### config.mk
export PLATFORM = asap7
export DESIGN_NAME = icache_flat
export DESIGN_NICKNAME = d
export VERILOG_FILES = /design/src/rtl/icache_if.sv /design/src/rtl/icache.sv /design/src/flat_wrapper.sv
export SDC_FILE = /design/constraint.sdc
export NUM_CORES = 1
export LEC_CHECK = 0
export BUFFER_PORTS_ARGS = -buffer_cell BUFx2_ASAP7_75t_R
export CELL_PAD_IN_SITES_DETAIL_PLACEMENT = 0
export CELL_PAD_IN_SITES_GLOBAL_PLACEMENT = 1
export CORE_ASPECT_RATIO = 0.75
export CORE_MARGIN = 1
export CORE_UTILIZATION = 40
export CORNER = WC
export CTS_BUF_LIST = BUFx8_ASAP7_75t_R
export CTS_CLUSTER_DIAMETER = 40
export DETAILED_ROUTE_END_ITERATION = 12
export PLACE_DENSITY = 0.82
export SLEW_MARGIN = 15
export SYNTH_ARGS = -nofsm -noshare
export SYNTH_HDL_FRONTEND = slang
export SYNTH_SLANG_ARGS = --single-unit
### constraint.sdc
# times in ps, capacitances in fF
create_clock -name CLK -period 725 [get_ports CLK]
set_clock_uncertainty 10 [all_clocks]
set_input_delay 108.75 -clock CLK [delete_from_list [all_inputs] [get_ports CLK]]
set_output_delay 108.75 -clock CLK [all_outputs]
set_load 1 [all_outputs]
### src/rtl/icache_if.sv
// Fetch-side and memory-side signal bundle for the icache.
// slave = cache view, master = datapath/memory environment view.
interface icache_if;
  logic        imemREN;
  logic [31:0] imemaddr;
  logic        ihit;
  logic [31:0] imemload;
  logic        iREN;
  logic [31:0] iaddr;
  logic        iwait;
  logic [31:0] iload;

  modport slave (
    input  imemREN, imemaddr, iwait, iload,
    output ihit, imemload, iREN, iaddr
  );

  modport master (
    output imemREN, imemaddr, iwait, iload,
    input  ihit, imemload, iREN, iaddr
  );
endinterface

### src/rtl/icache.sv
// Direct-mapped one-word-line instruction cache: zero-cycle hits, one outstanding fill.
// Define ICACHE_STATS_EN to add saturating hit_count / miss_count outputs.
module icache #(
  parameter int SETS = 16
) (
  input  logic        CLK,
  input  logic        nRST,
  icache_if.slave     bus
`ifdef ICACHE_STATS_EN
  ,
  output logic [31:0] hit_count,
  output logic [31:0] miss_count
`endif
);

  localparam int IDX_W = $clog2(SETS);
  localparam int TAG_W = 30 - IDX_W;

  localparam logic [0:0] IDLE = 1'b0;
  localparam logic [0:0] FILL = 1'b1;

  logic [0:0]       state;
  logic [31:0]      fillAddr;
  logic [SETS-1:0]  valid;
  logic [TAG_W-1:0] tagArr  [SETS];
  logic [31:0]      dataArr [SETS];

  logic [IDX_W-1:0] reqIdx;
  logic [IDX_W-1:0] fillIdx;
  logic [TAG_W-1:0] reqTag;
  logic [TAG_W-1:0] fillTag;
  logic             lookupHit;
  logic             missReq;
  logic             fillDone;
  logic             fwdHit;
  logic             unusedAddrBits;

  assign reqIdx  = bus.imemaddr[IDX_W+1:2];
  assign reqTag  = bus.imemaddr[31:IDX_W+2];
  assign fillIdx = fillAddr[IDX_W+1:2];
  assign fillTag = fillAddr[31:IDX_W+2];
  assign unusedAddrBits = ^bus.imemaddr[1:0];

  assign lookupHit = (state == IDLE) && bus.imemREN && valid[reqIdx] &&
                     (tagArr[reqIdx] == reqTag);
  assign missReq   = (state == IDLE) && bus.imemREN && !lookupHit;
  assign fillDone  = (state == FILL) && !bus.iwait;
  // Forward only when the datapath is still asking for the word being filled.
  assign fwdHit    = fillDone && bus.imemREN && (bus.imemaddr[31:2] == fillAddr[31:2]);

  always_ff @(posedge CLK or negedge nRST) begin
    if (!nRST) begin
      state    <= IDLE;
      fillAddr <= '0;
    end else begin
      case (state)
        IDLE: begin
          if (missReq) begin
            state    <= FILL;
            fillAddr <= {bus.imemaddr[31:2], 2'b00};
          end
        end
        FILL: begin
          if (!bus.iwait) state <= IDLE;
        end
        default: state <= IDLE;
      endcase
    end
  end

  always_ff @(posedge CLK or negedge nRST) begin
    if (!nRST) begin
      valid <= '0;
    end else if (fillDone) begin
      valid[fillIdx] <= 1'b1;
    end
  end

  // Tag/data storage carries no reset; validity alone gates its use.
  always_ff @(posedge CLK) begin
    if (fillDone) begin
      tagArr[fillIdx]  <= fillTag;
      dataArr[fillIdx] <= bus.iload;
    end
  end

  always_comb begin
    bus.ihit     = 1'b0;
    bus.imemload = '0;
    bus.iREN     = 1'b0;
    bus.iaddr    = '0;
    if (state == FILL) begin
      bus.iREN  = 1'b1;
      bus.iaddr = fillAddr;
    end
    if (lookupHit) begin
      bus.ihit     = 1'b1;
      bus.imemload = dataArr[reqIdx];
    end else if (fwdHit) begin
      bus.ihit     = 1'b1;
      bus.imemload = bus.iload;
    end
  end

`ifdef ICACHE_STATS_EN
  function automatic logic [31:0] satInc(input logic [31:0] v);
    return (v == 32'hFFFF_FFFF) ? v : v + 32'd1;
  endfunction

  always_ff @(posedge CLK or negedge nRST) begin
    if (!nRST) begin
      hit_count  <= '0;
      miss_count <= '0;
    end else begin
      if (lookupHit) hit_count  <= satInc(hit_count);
      if (missReq)   miss_count <= satInc(miss_count);
    end
  end
`endif

endmodule
### src/flat_wrapper.sv
// flat-port wrapper written by rule: the top's interface ports become plain ports
module icache_flat 
#(
  parameter int SETS = 16
)
  (CLK, nRST, bus_imemREN, bus_imemaddr, bus_iwait, bus_iload, bus_ihit, bus_imemload, bus_iREN, bus_iaddr);
  icache_if bus_i ();
  input  logic CLK;
  input  logic nRST;
  input wire logic [$bits(bus_i.imemREN)-1:0] bus_imemREN;
  input wire logic [$bits(bus_i.imemaddr)-1:0] bus_imemaddr;
  input wire logic [$bits(bus_i.iwait)-1:0] bus_iwait;
  input wire logic [$bits(bus_i.iload)-1:0] bus_iload;
  output wire logic [$bits(bus_i.ihit)-1:0] bus_ihit;
  output wire logic [$bits(bus_i.imemload)-1:0] bus_imemload;
  output wire logic [$bits(bus_i.iREN)-1:0] bus_iREN;
  output wire logic [$bits(bus_i.iaddr)-1:0] bus_iaddr;
  assign bus_i.imemREN = bus_imemREN;
  assign bus_i.imemaddr = bus_imemaddr;
  assign bus_i.iwait = bus_iwait;
  assign bus_i.iload = bus_iload;
  assign bus_ihit = bus_i.ihit;
  assign bus_imemload = bus_i.imemload;
  assign bus_iREN = bus_i.iREN;
  assign bus_iaddr = bus_i.iaddr;
  icache #(.SETS(SETS)) u_core (.CLK(CLK), .nRST(nRST), .bus(bus_i));
endmodule
[After elaboration in Yosys (flattened, before gate mapping)]
Memories as Yosys holds them, arrays and structs flattened.
Cells that the tools add are included.
Operators by class
  $lt $le $gt $ge: 3
  equality and inequality tests: 2
  multiplexer cells: 15
  bitwise gates (word level): 2
  reductions and logical operators: 11
Operators by type and width (count)
  $mux W32: 3
  $eq A30 B30 Y1: 1
  $eq A26 B26 Y1: 1
  $or A16 B16 Y16: 1
  $lt A4 B5 Y1 const B: 2
  $mux W1: 9
  $logic_and A1 B1 Y1: 8
  $bmux W1 S4: 1
  $demux W1 S4: 1
  $ge A4 B1 Y1 const B: 1
  $logic_not A1 Y1: 2
  $pmux W1 S2: 1
  $reduce_and A2 Y1: 1
  $not A1 Y1: 1
Word-level totals
  bits in registers: 47
  bits in writable memories: 928
  input bits: 68
  output and inout bits: 66
  word-level logic and storage cells: 38
  memories kept: 2
Memories
  u_core.dataArr: depth 16, bits a word 32, rd ports 1, clocked after memory_dff 0, wr ports 1, RTL line icache.sv:26  | logic [31:0] dataArr [SETS];
  u_core.tagArr: depth 16, bits a word 26, rd ports 1, clocked after memory_dff 0, wr ports 1, RTL line icache.sv:25  | logic [TAG_W-1:0] tagArr [SETS];

[Longest topological paths before layout]
Gate-level depths: netlist (run 1).
  depth in word-level cells: 8
  depth in mapped cells: 14
  gate-level depth less buffers: 9

[Worst setup path after synthesis (run 1)]
No wires, ideal clock.
  path type: in2out
  start point: input bus_imemaddr[2]
  end point: output bus_imemload[0]
  data arrival time: 646.5 ps
  required time: 606.2 ps
  slack: -40.2 ps
  cell stages on the path: 13
  buffers on the path: 5
  cells stage by stage: BUFx6f > BUFx6f > BUFx3 > BUFx2 > OA21x2 > AO21x1 > OA21x2 > OR3x1 > NAND2x1 > AND5x1 > AND4x2 > BUFx6f > AO22x2
Between the ends
  word-level cells in the longest chain between the ends: 5
  elaborated cells on any way between the ends: 11
  classes of those cells: 2 x eq/ne; 4 x mux; 3 x reduce/logical; 2 x memory
RTL lines
  start: declaration: RTL line flat_wrapper.sv:11  | input wire logic [$bits(bus_i.imemaddr)-1:0] bus_imemaddr;
  branches (longest 4 deep; another with $mem_v2 Z16 W26)
  $mux W32 (*): RTL line icache.sv:96  | if (lookupHit) begin
  end: declaration: RTL line flat_wrapper.sv:15  | output wire logic [$bits(bus_i.imemload)-1:0] bus_imemload;
Every way passes the cells marked *. The select of a mux whose other input is x is not followed.

[Final worst setup path (run 1)]
  start point: memory u_core.tagArr[13][11] (netlist name)
  end point: output bus_imemload[15]
Between the ends
  word-level cells in the longest chain between the ends: 4
RTL lines
  start: declaration: RTL line icache.sv:25
  $mem_v2 Z16 W26
  $eq A26 B26 Y1: RTL line icache.sv:45  | (tagArr[reqIdx] == reqTag);
  $logic_and A1 B1 Y1: RTL line icache.sv:44  | assign lookupHit = (state == IDLE) && bus.imemREN && valid[reqIdx] &&
  $mux W32: RTL line icache.sv:96
No other way between the ends.

==> results of run 1 <==
[metrics by stage]
stage,power (uW),setup TNS (ps),std cells
6_report,5534,-5745,6188
5_1_grt,5693,-6339,6188
4_1_cts,5519,-5567,6186
3_5_place_dp,4526,-7144,5968
3_3_place_gp,4508,-6885,5968
2_1_floorplan,4270,-368.8,5635
[how the worst max path moves through the flow]
stage	end	start	slack, ps
floorplan	bus_imemload[0]	bus_imemaddr[2]	-12
global route	bus_imemload[17]	u_core.tagArr[9][14]	-197
finish	bus_imemload[15]	u_core.tagArr[13][11]	-179
CTS	bus_imemload[17]	u_core.tagArr[9][14]	-172
detailed placement	bus_imemload[30]	bus_imemaddr[2]	-157
global placement	bus_imemload[30]	bus_imemaddr[2]	-154
[layout make-up]
class,count,share of cell area [%]
multi-input combinational,3629,47.13
sequential,975,38.26
timing repair buffer,545,6.458
tap,336,1.300
clock inverter,62,0.5106
clock buffer,149,3.458
tie,49,0.2843
inverter,443,2.607
[state kept, by name, summed over array words and instances (netlist names)]
name,cells
u_core.dataArr,512
u_core.fillAddr,30
u_core.state,1
u_core.tagArr,416
u_core.valid,16
[cells in the final DEF, fill, tap and decap left out, types with 9 or more instances in the layout]
cell type,count
AND2x2,153
AND3x1,372
AND4x1,22
AND5x1,11
AO211x2,33
AO21x1,789
AO22x1,12
AO22x2,31
AO33x2,13
AOI211x1,11
AOI21x1,200
BUFx2,348
BUFx3,89
BUFx5,36
BUFx6f,62
BUFx8,151
DFFASRHQNx1,47
DFFHQNx1,928
INVx1,476
INVx2,14
NAND2x1,609
NOR2x1,377
NOR3x1,9
OA211x2,381
OA21x2,301
OAI21x1,55
OR2x2,28
OR3x1,123
OR4x1,33
TIEHIx1,47
XNOR2x2,17
[logic make-up after synthesis]
kind of cell | share of synthesized area (%)
flip-flops | 40.97
buffers and inverters | 8.598
other | 0.01243
AND/OR/NAND/NOR | 22.20
AO/OA/AOI/OAI | 27.83
XOR/XNOR | 0.3873
[critical path: stages, from the launching register on]
cell and delay (ps):
DFFHQNx1 85, NAND2x1 18, OA211x2 58, OA211x2 50
OR4x1 69, NOR3x1 31, AND4x1 49, AND5x1 60
AND4x2 63, BUFx12f 32, BUFx12f 39, AO22x2 31
BUFx3 26
[repair_timing]
action	CTS	global route
endpoints found under the setup margin	33	33
cloned	2	0
hold buffers	4	0
pin swaps	4	0
setup buffers	1	0
endpoints found under the hold margin	26	0
resized for setup	44	0
[power by group]
part           switching [uW]  total (uW)  leakage [uW]  internal [uW]
Sequential                358        2730          3.02           2370
Clock                     466        1020         0.530            557
Combinational             768        1780          5.18           1010
Total                    1590        5530          8.72           3930
[per-layer routing]
metal,track usage (%),share of wire (%)
M7,0,0
M6,0,0.026
M5,1.783,2.2
M4,2.874,13
M3,21.94,45
M2,30.01,39
==> flow_summary.toml, run 1 <==
[synthesis]
yosysTopAreaCellShare_pct = 38.44
yosysMostFrequentCell = "DFFHQNx1"
ys_warn_count = 1
synthTopCellsByArea = "DFFHQNx1, AO21x1, NAND2x1, OA211x2, BUFx2"
syn_avg_cell_area_um2 = 0.1260
syn-instance-count = 5588
synth_top_area_cell = "DFFHQNx1"
seq_area_frac_synth_pct = 40.97
ys_seq_elements = 975
ys.flop_type = "DFFHQNx1"
synthArstFlopShare_pct = 4.821
yosysUniqueCellTypes = 45
synth_common_cells = "DFFHQNx1, AO21x1, NAND2x1, BUFx2, INVx1"
synthesis.area_um2 = 703.9

[hold_path]
holdPathEnd = "u_core.dataArr[11][17]"
hold_class = "input port to flip-flop"
min_from = "bus_iload[17]"
hold_path_depth = 2

[placed_design]
portBuffers = 129
dp_hpwl_um = 12050
dp_slack_ps = -157.3
gp_congestion = 0.6083
dpl_cell_area_um2 = 721.4

[floorplanning]
fp.dieArea_mm2 = 0.001933
initial_core_util_pct = 40.21
row_count = 134
die_height_um = 38.33
die_w_um = 50.44
ioPinCount = 134
core_area_mm2 = 0.001751

[job]
drv_cap = 0

[clock_tree]
clk_pin_slew_ps = 24
worstSkewPairLatency_ps = 153
cts_sinks = 975
h-tree-depth = 3
cts_tree = "built"
clockBufferDepth = 3
clockRootBuffer = "BUFx8"
cts_buffers = 116

[worst_setup_path]
critPathKind = "flip-flop to output port"
timing.rr.end = "u_core.tagArr[4][4]"
critPathMaxFanout = 8
worst_setup_path_end_kind = "output port"
worstPathRequired_ps = 606
r2r_slack_ps = 60
timing.rr.start = "u_core.state"
arrival_ps = 785
worst_r2r_path_depth = 7
crit_path_start_kind = "flip-flop"

[finish]
post-route-cell-area_um2 = 753.9
multiInputGateArea_um2 = 355.3
layout-drive-gt1-share_pct = 28.93
num_antenna_cells = 0
ff_latch_area_um2 = 288.4
fill_cells = 8294
final_util_pct = 43.07
finalNetCount = 5827
layout-area-overhead-vs-synth_pct = 7.096

[drt]
vias = 53217
dr_wl_m3_um = 8740
ant_nets = 0
viasPerCell = 8.600
drc_errors = 0
drtIter0Drc = 1326
wl_um = 19350
wl_m4_um = 2555
wl_m2_um = 7628
post_drt_wl_per_cell_um = 3.128
drt_pass1_iterations = 4

[sta]
whs_ps = 15.42
min_period_over_period_pct = 124.7
min_period_ps = 904.2
slew-limit-headroom_pct = 9.096
grt_setup_unrepaired = "yes"
fmax_ghz = 1.106
fin_ws_ps = -179.2
tightest_slew_ps = 290.9
drv_slew = 0
setup_viol = 33
finalHoldViolations = 0

[status]
status = "finished with violations"
violations = "negative setup slack"

[global_routing]
grt-ovfl-total = 0
grt_pass1_wl_um = 27760
grt_max_degree = 92
grt_usage_pct = 11.56
grt_pass1_vias = 45029

[power_and_ir_drop]
peakVddDrop_mv = 2.343
power.leakage_uw = 8.724
cellPowerDensity_mw_per_mm2 = 7340
(Power assumes the default switching activity.)
==> run 2, diff against run 1 <==
--- a/config.mk
+++ b/config.mk
@@ -5,6 +5,7 @@
 export SDC_FILE = /design/constraint.sdc
 export NUM_CORES = 1
 export LEC_CHECK = 0
+export ABC_AREA = 1
 export BUFFER_PORTS_ARGS = -buffer_cell BUFx2_ASAP7_75t_R
 export CELL_PAD_IN_SITES_DETAIL_PLACEMENT = 0
 export CELL_PAD_IN_SITES_GLOBAL_PLACEMENT = 1
@@ -15,6 +16,7 @@
 export CTS_BUF_LIST = BUFx8_ASAP7_75t_R
 export CTS_CLUSTER_DIAMETER = 40
 export DETAILED_ROUTE_END_ITERATION = 12
+export HOLD_SLACK_MARGIN = 12.0
 export PLACE_DENSITY = 0.82
 export SLEW_MARGIN = 15
 export SYNTH_ARGS = -nofsm -noshare
==> constraint.sdc (replaced) <==
# times in ps, capacitances in fF
create_clock -name CLK -period 725 [get_ports CLK]
set_clock_uncertainty 10 [all_clocks]
set_input_delay 72.5 -clock CLK [delete_from_list [all_inputs] [get_ports CLK]]
set_output_delay 72.5 -clock CLK [all_outputs]
set_load 1 [all_outputs]
==> flow_summary.toml, run 2 <==
[worst_setup_path]
crit_path_start_kind = "flip-flop"
timing.rr.end = "u_core.fillAddr[5]"
worst_r2r_path_depth = 18
arrival_ps = 698
timing.rr.start = "u_core.tagArr[14][11]"
worst_setup_path_end_kind = "output port"
worstPathRequired_ps = 643
cp-startpoint = "u_core.tagArr[6][4]"
r2r_slack_ps = 34
critPathMaxFanout = 6
critPathKind = "flip-flop to output port"

[drt]
viasPerCell = 7.908
drtIter0Drc = 1047
post_drt_wl_per_cell_um = 2.692
drc_errors = 0
vias = 50126
ant_nets = 0
wl_um = 17060
drt_pass1_iterations = 6

[global_routing]
grt_pass1_wl_um = 25460
grt_max_degree = 83
grt_pass1_vias = 43972
grt-ovfl-total = 0
grt_usage_pct = 10.36

[finish]
ff_latch_area_um2 = 288.4
finalNetCount = 5984
top_regs = "u_core.dataArr x512, u_core.tagArr x416, u_core.fillAddr x30"
final_cell_mix = "AO21x1, NOR2x1, DFFHQNx1"
largest_reg_flops = 512
layout-area-overhead-vs-synth_pct = 8.378
multiInputGateArea_um2 = 365.2
stdcell_count = 6339
layout_commonest_cell = "AO21x1"
fill_cells = 8328
top_register = "u_core.dataArr"
num_antenna_cells = 0
layout-drive-gt1-share_pct = 15.98

[sta]
min_period_over_period_pct = 107.6
drv_slew = 0
slew-limit-headroom_pct = 19.42
grt_setup_unrepaired = "yes"
setup_viol = 33
min_period_ps = 780.0
fmax_ghz = 1.282
tightest_slew_ps = 257.9
fin_ws_ps = -55.01
finalHoldViolations = 0
tns_ps = -1621

[synthesis]
seq_area_frac_synth_pct = 40.90
synthArstFlopShare_pct = 4.821
synth_compound_area_share_pct = 30.14
ys.flop_type = "DFFHQNx1"
synth_adder_area_share_pct = 0
synth_comb_area_leader = "compound AO/OA/AOI/OAI gates"
synthTopCellsByArea = "DFFHQNx1, AO21x1, NOR2x1, AOI21x1, OAI21x1"
syn_avg_cell_area_um2 = 0.1260
synth_common_cells = "AO21x1, NOR2x1, DFFHQNx1, AOI21x1, BUFx2"
synth-xor-area-share_pct = 0.2047
yosysMostFrequentCell = "AO21x1"
ys_warn_count = 1
synth_top_area_cell = "DFFHQNx1"
yosysTopAreaCellShare_pct = 38.38
syn-instance-count = 5595
yosysUniqueCellTypes = 35
ys_seq_elements = 975
synthesis.area_um2 = 705.1
synth-simple-area-share_pct = 21.43

[hold_path]
hold_path_depth = 6
hold_class = "input port to flip-flop"
holdPathEnd = "u_core.fillAddr[7]"
min_from = "bus_imemaddr[7]"

[floorplanning]
initial_core_util_pct = 40.24
core_area_mm2 = 0.001752
die_height_um = 38.36
fp.dieArea_mm2 = 0.001937
ioPinCount = 134
row_count = 134
die_w_um = 50.48

[clock_tree]
cts_tree = "built"
cts_sinks = 975
h-tree-depth = 3
worstSkewPairLatency_ps = 151
clk_pin_slew_ps = 23
cts_buffers = 115
clockRootBuffer = "BUFx8"
clockBufferDepth = 3

[power_and_ir_drop]
peakVddDrop_mv = 2.289
cellPowerDensity_mw_per_mm2 = 7333
power.leakage_uw = 8.156

[placed_design]
place_inst = 5957
portBuffers = 129
gp_congestion = 0.5751
dp_hpwl_um = 10580

[status]
violations = "negative setup slack"
status = "finished with violations"

[job]
drv_cap = 0
run 2: cell count changes in the layout (fill, tap and decap cells not counted), moves of 104 or more:
cell / delta
NOR2x1: +725
INVx1: -160
OAI21x1: +231
AND3x1: -322
BUFx2: +104
NAND2x1: -319
OA211x2: -381
AOI21x1: +222
AO21x1: +575
OA21x2: -279
run 2: worst max-delay path: stages (launching register included):
cell      delay [ps]
DFFHQNx1          86
AND2x2            42
OAI21x1           20
OAI21x1           19
NOR2x1            33
OAI21x1           30
NAND2x1           35
NOR2x1            26
NAND2x1           21
NOR2x1            29
NAND2x1           34
NOR2x2            39
BUFx6f            44
AO21x2            46
BUFx3             32
run 2: logic make-up (layout without fill, tap and decap cells):
| family | after synthesis | in the layout |
|---|---|---|
| DFF | 975 | 975 |
| buffers and inverters | 772 | 1133 |
| and+or+nand+nor | 1679 | 1679 |
| other | 2 | 49 |
| xor gates and xnor gates | 9 | 9 |
| AOI/OAI and AO/OA | 2158 | 2158 |
run 2: area by class of cell:
type	count	area share, %
multi-input combinational	3846	47.79
tap	336	1.282
inverter	283	1.688
clock buffer	150	3.434
timing repair buffer	646	7.357
tie	49	0.2805
sequential	975	37.74
clock inverter	54	0.4274
run 2: what timing repair did:
action                                  CTS  global route
endpoints found under the setup margin   33            33
gates resized for setup                  32             1
hold buffers                            148             1
setup buffers                            25             4
endpoints found under the hold margin   570             1
pin swaps                                34             5
run 2: report_power, final:
group          total [uW]  leakage, uW  internal (uW)  switching (uW)
combinational        1740         4.64            985             752
sequential           2850         2.99           2390             460
clock                1010        0.525            558             450
run 2: routing by layer:
layer	share of wire (%)	vias to the layer above	global-route usage, %	routed length (um)
M3	48	2818	20.69	8118
M7	0	-	0	0
M6	0	2	0	0
M4	9.9	350	1.980	1693
M2	40	27820	26.14	6882
M5	2.2	2	1.602	370
M1	-	19134	-	-
run 2: how the worst max path moves through the flow:
stage	endpoint	cells past startpoint
after floorplan	bus_ihit	17
after global placement	bus_imemload[3]	18
after detailed placement	bus_imemload[3]	18
after CTS	bus_imemload[28]	15
after global routing	bus_imemload[28]	15
final	bus_imemload[26]	14
run 2: per-stage QoR:
stage	worst slack [ps]	total power (uW)	util (%)	area [um2]	hold slack [ps]
after global placement	-32.73	4570	41.15	721.2	70.33
after CTS	-59.03	5601	43.59	763.8	12.57
after detailed placement	-30.63	4590	41.15	721.2	70.95
after global routing	-88.48	5785	43.61	764.2	12.02
final	-55.01	5604	43.61	764.2	24.80
after floorplan	105.4	4387	-	707.2	34.25
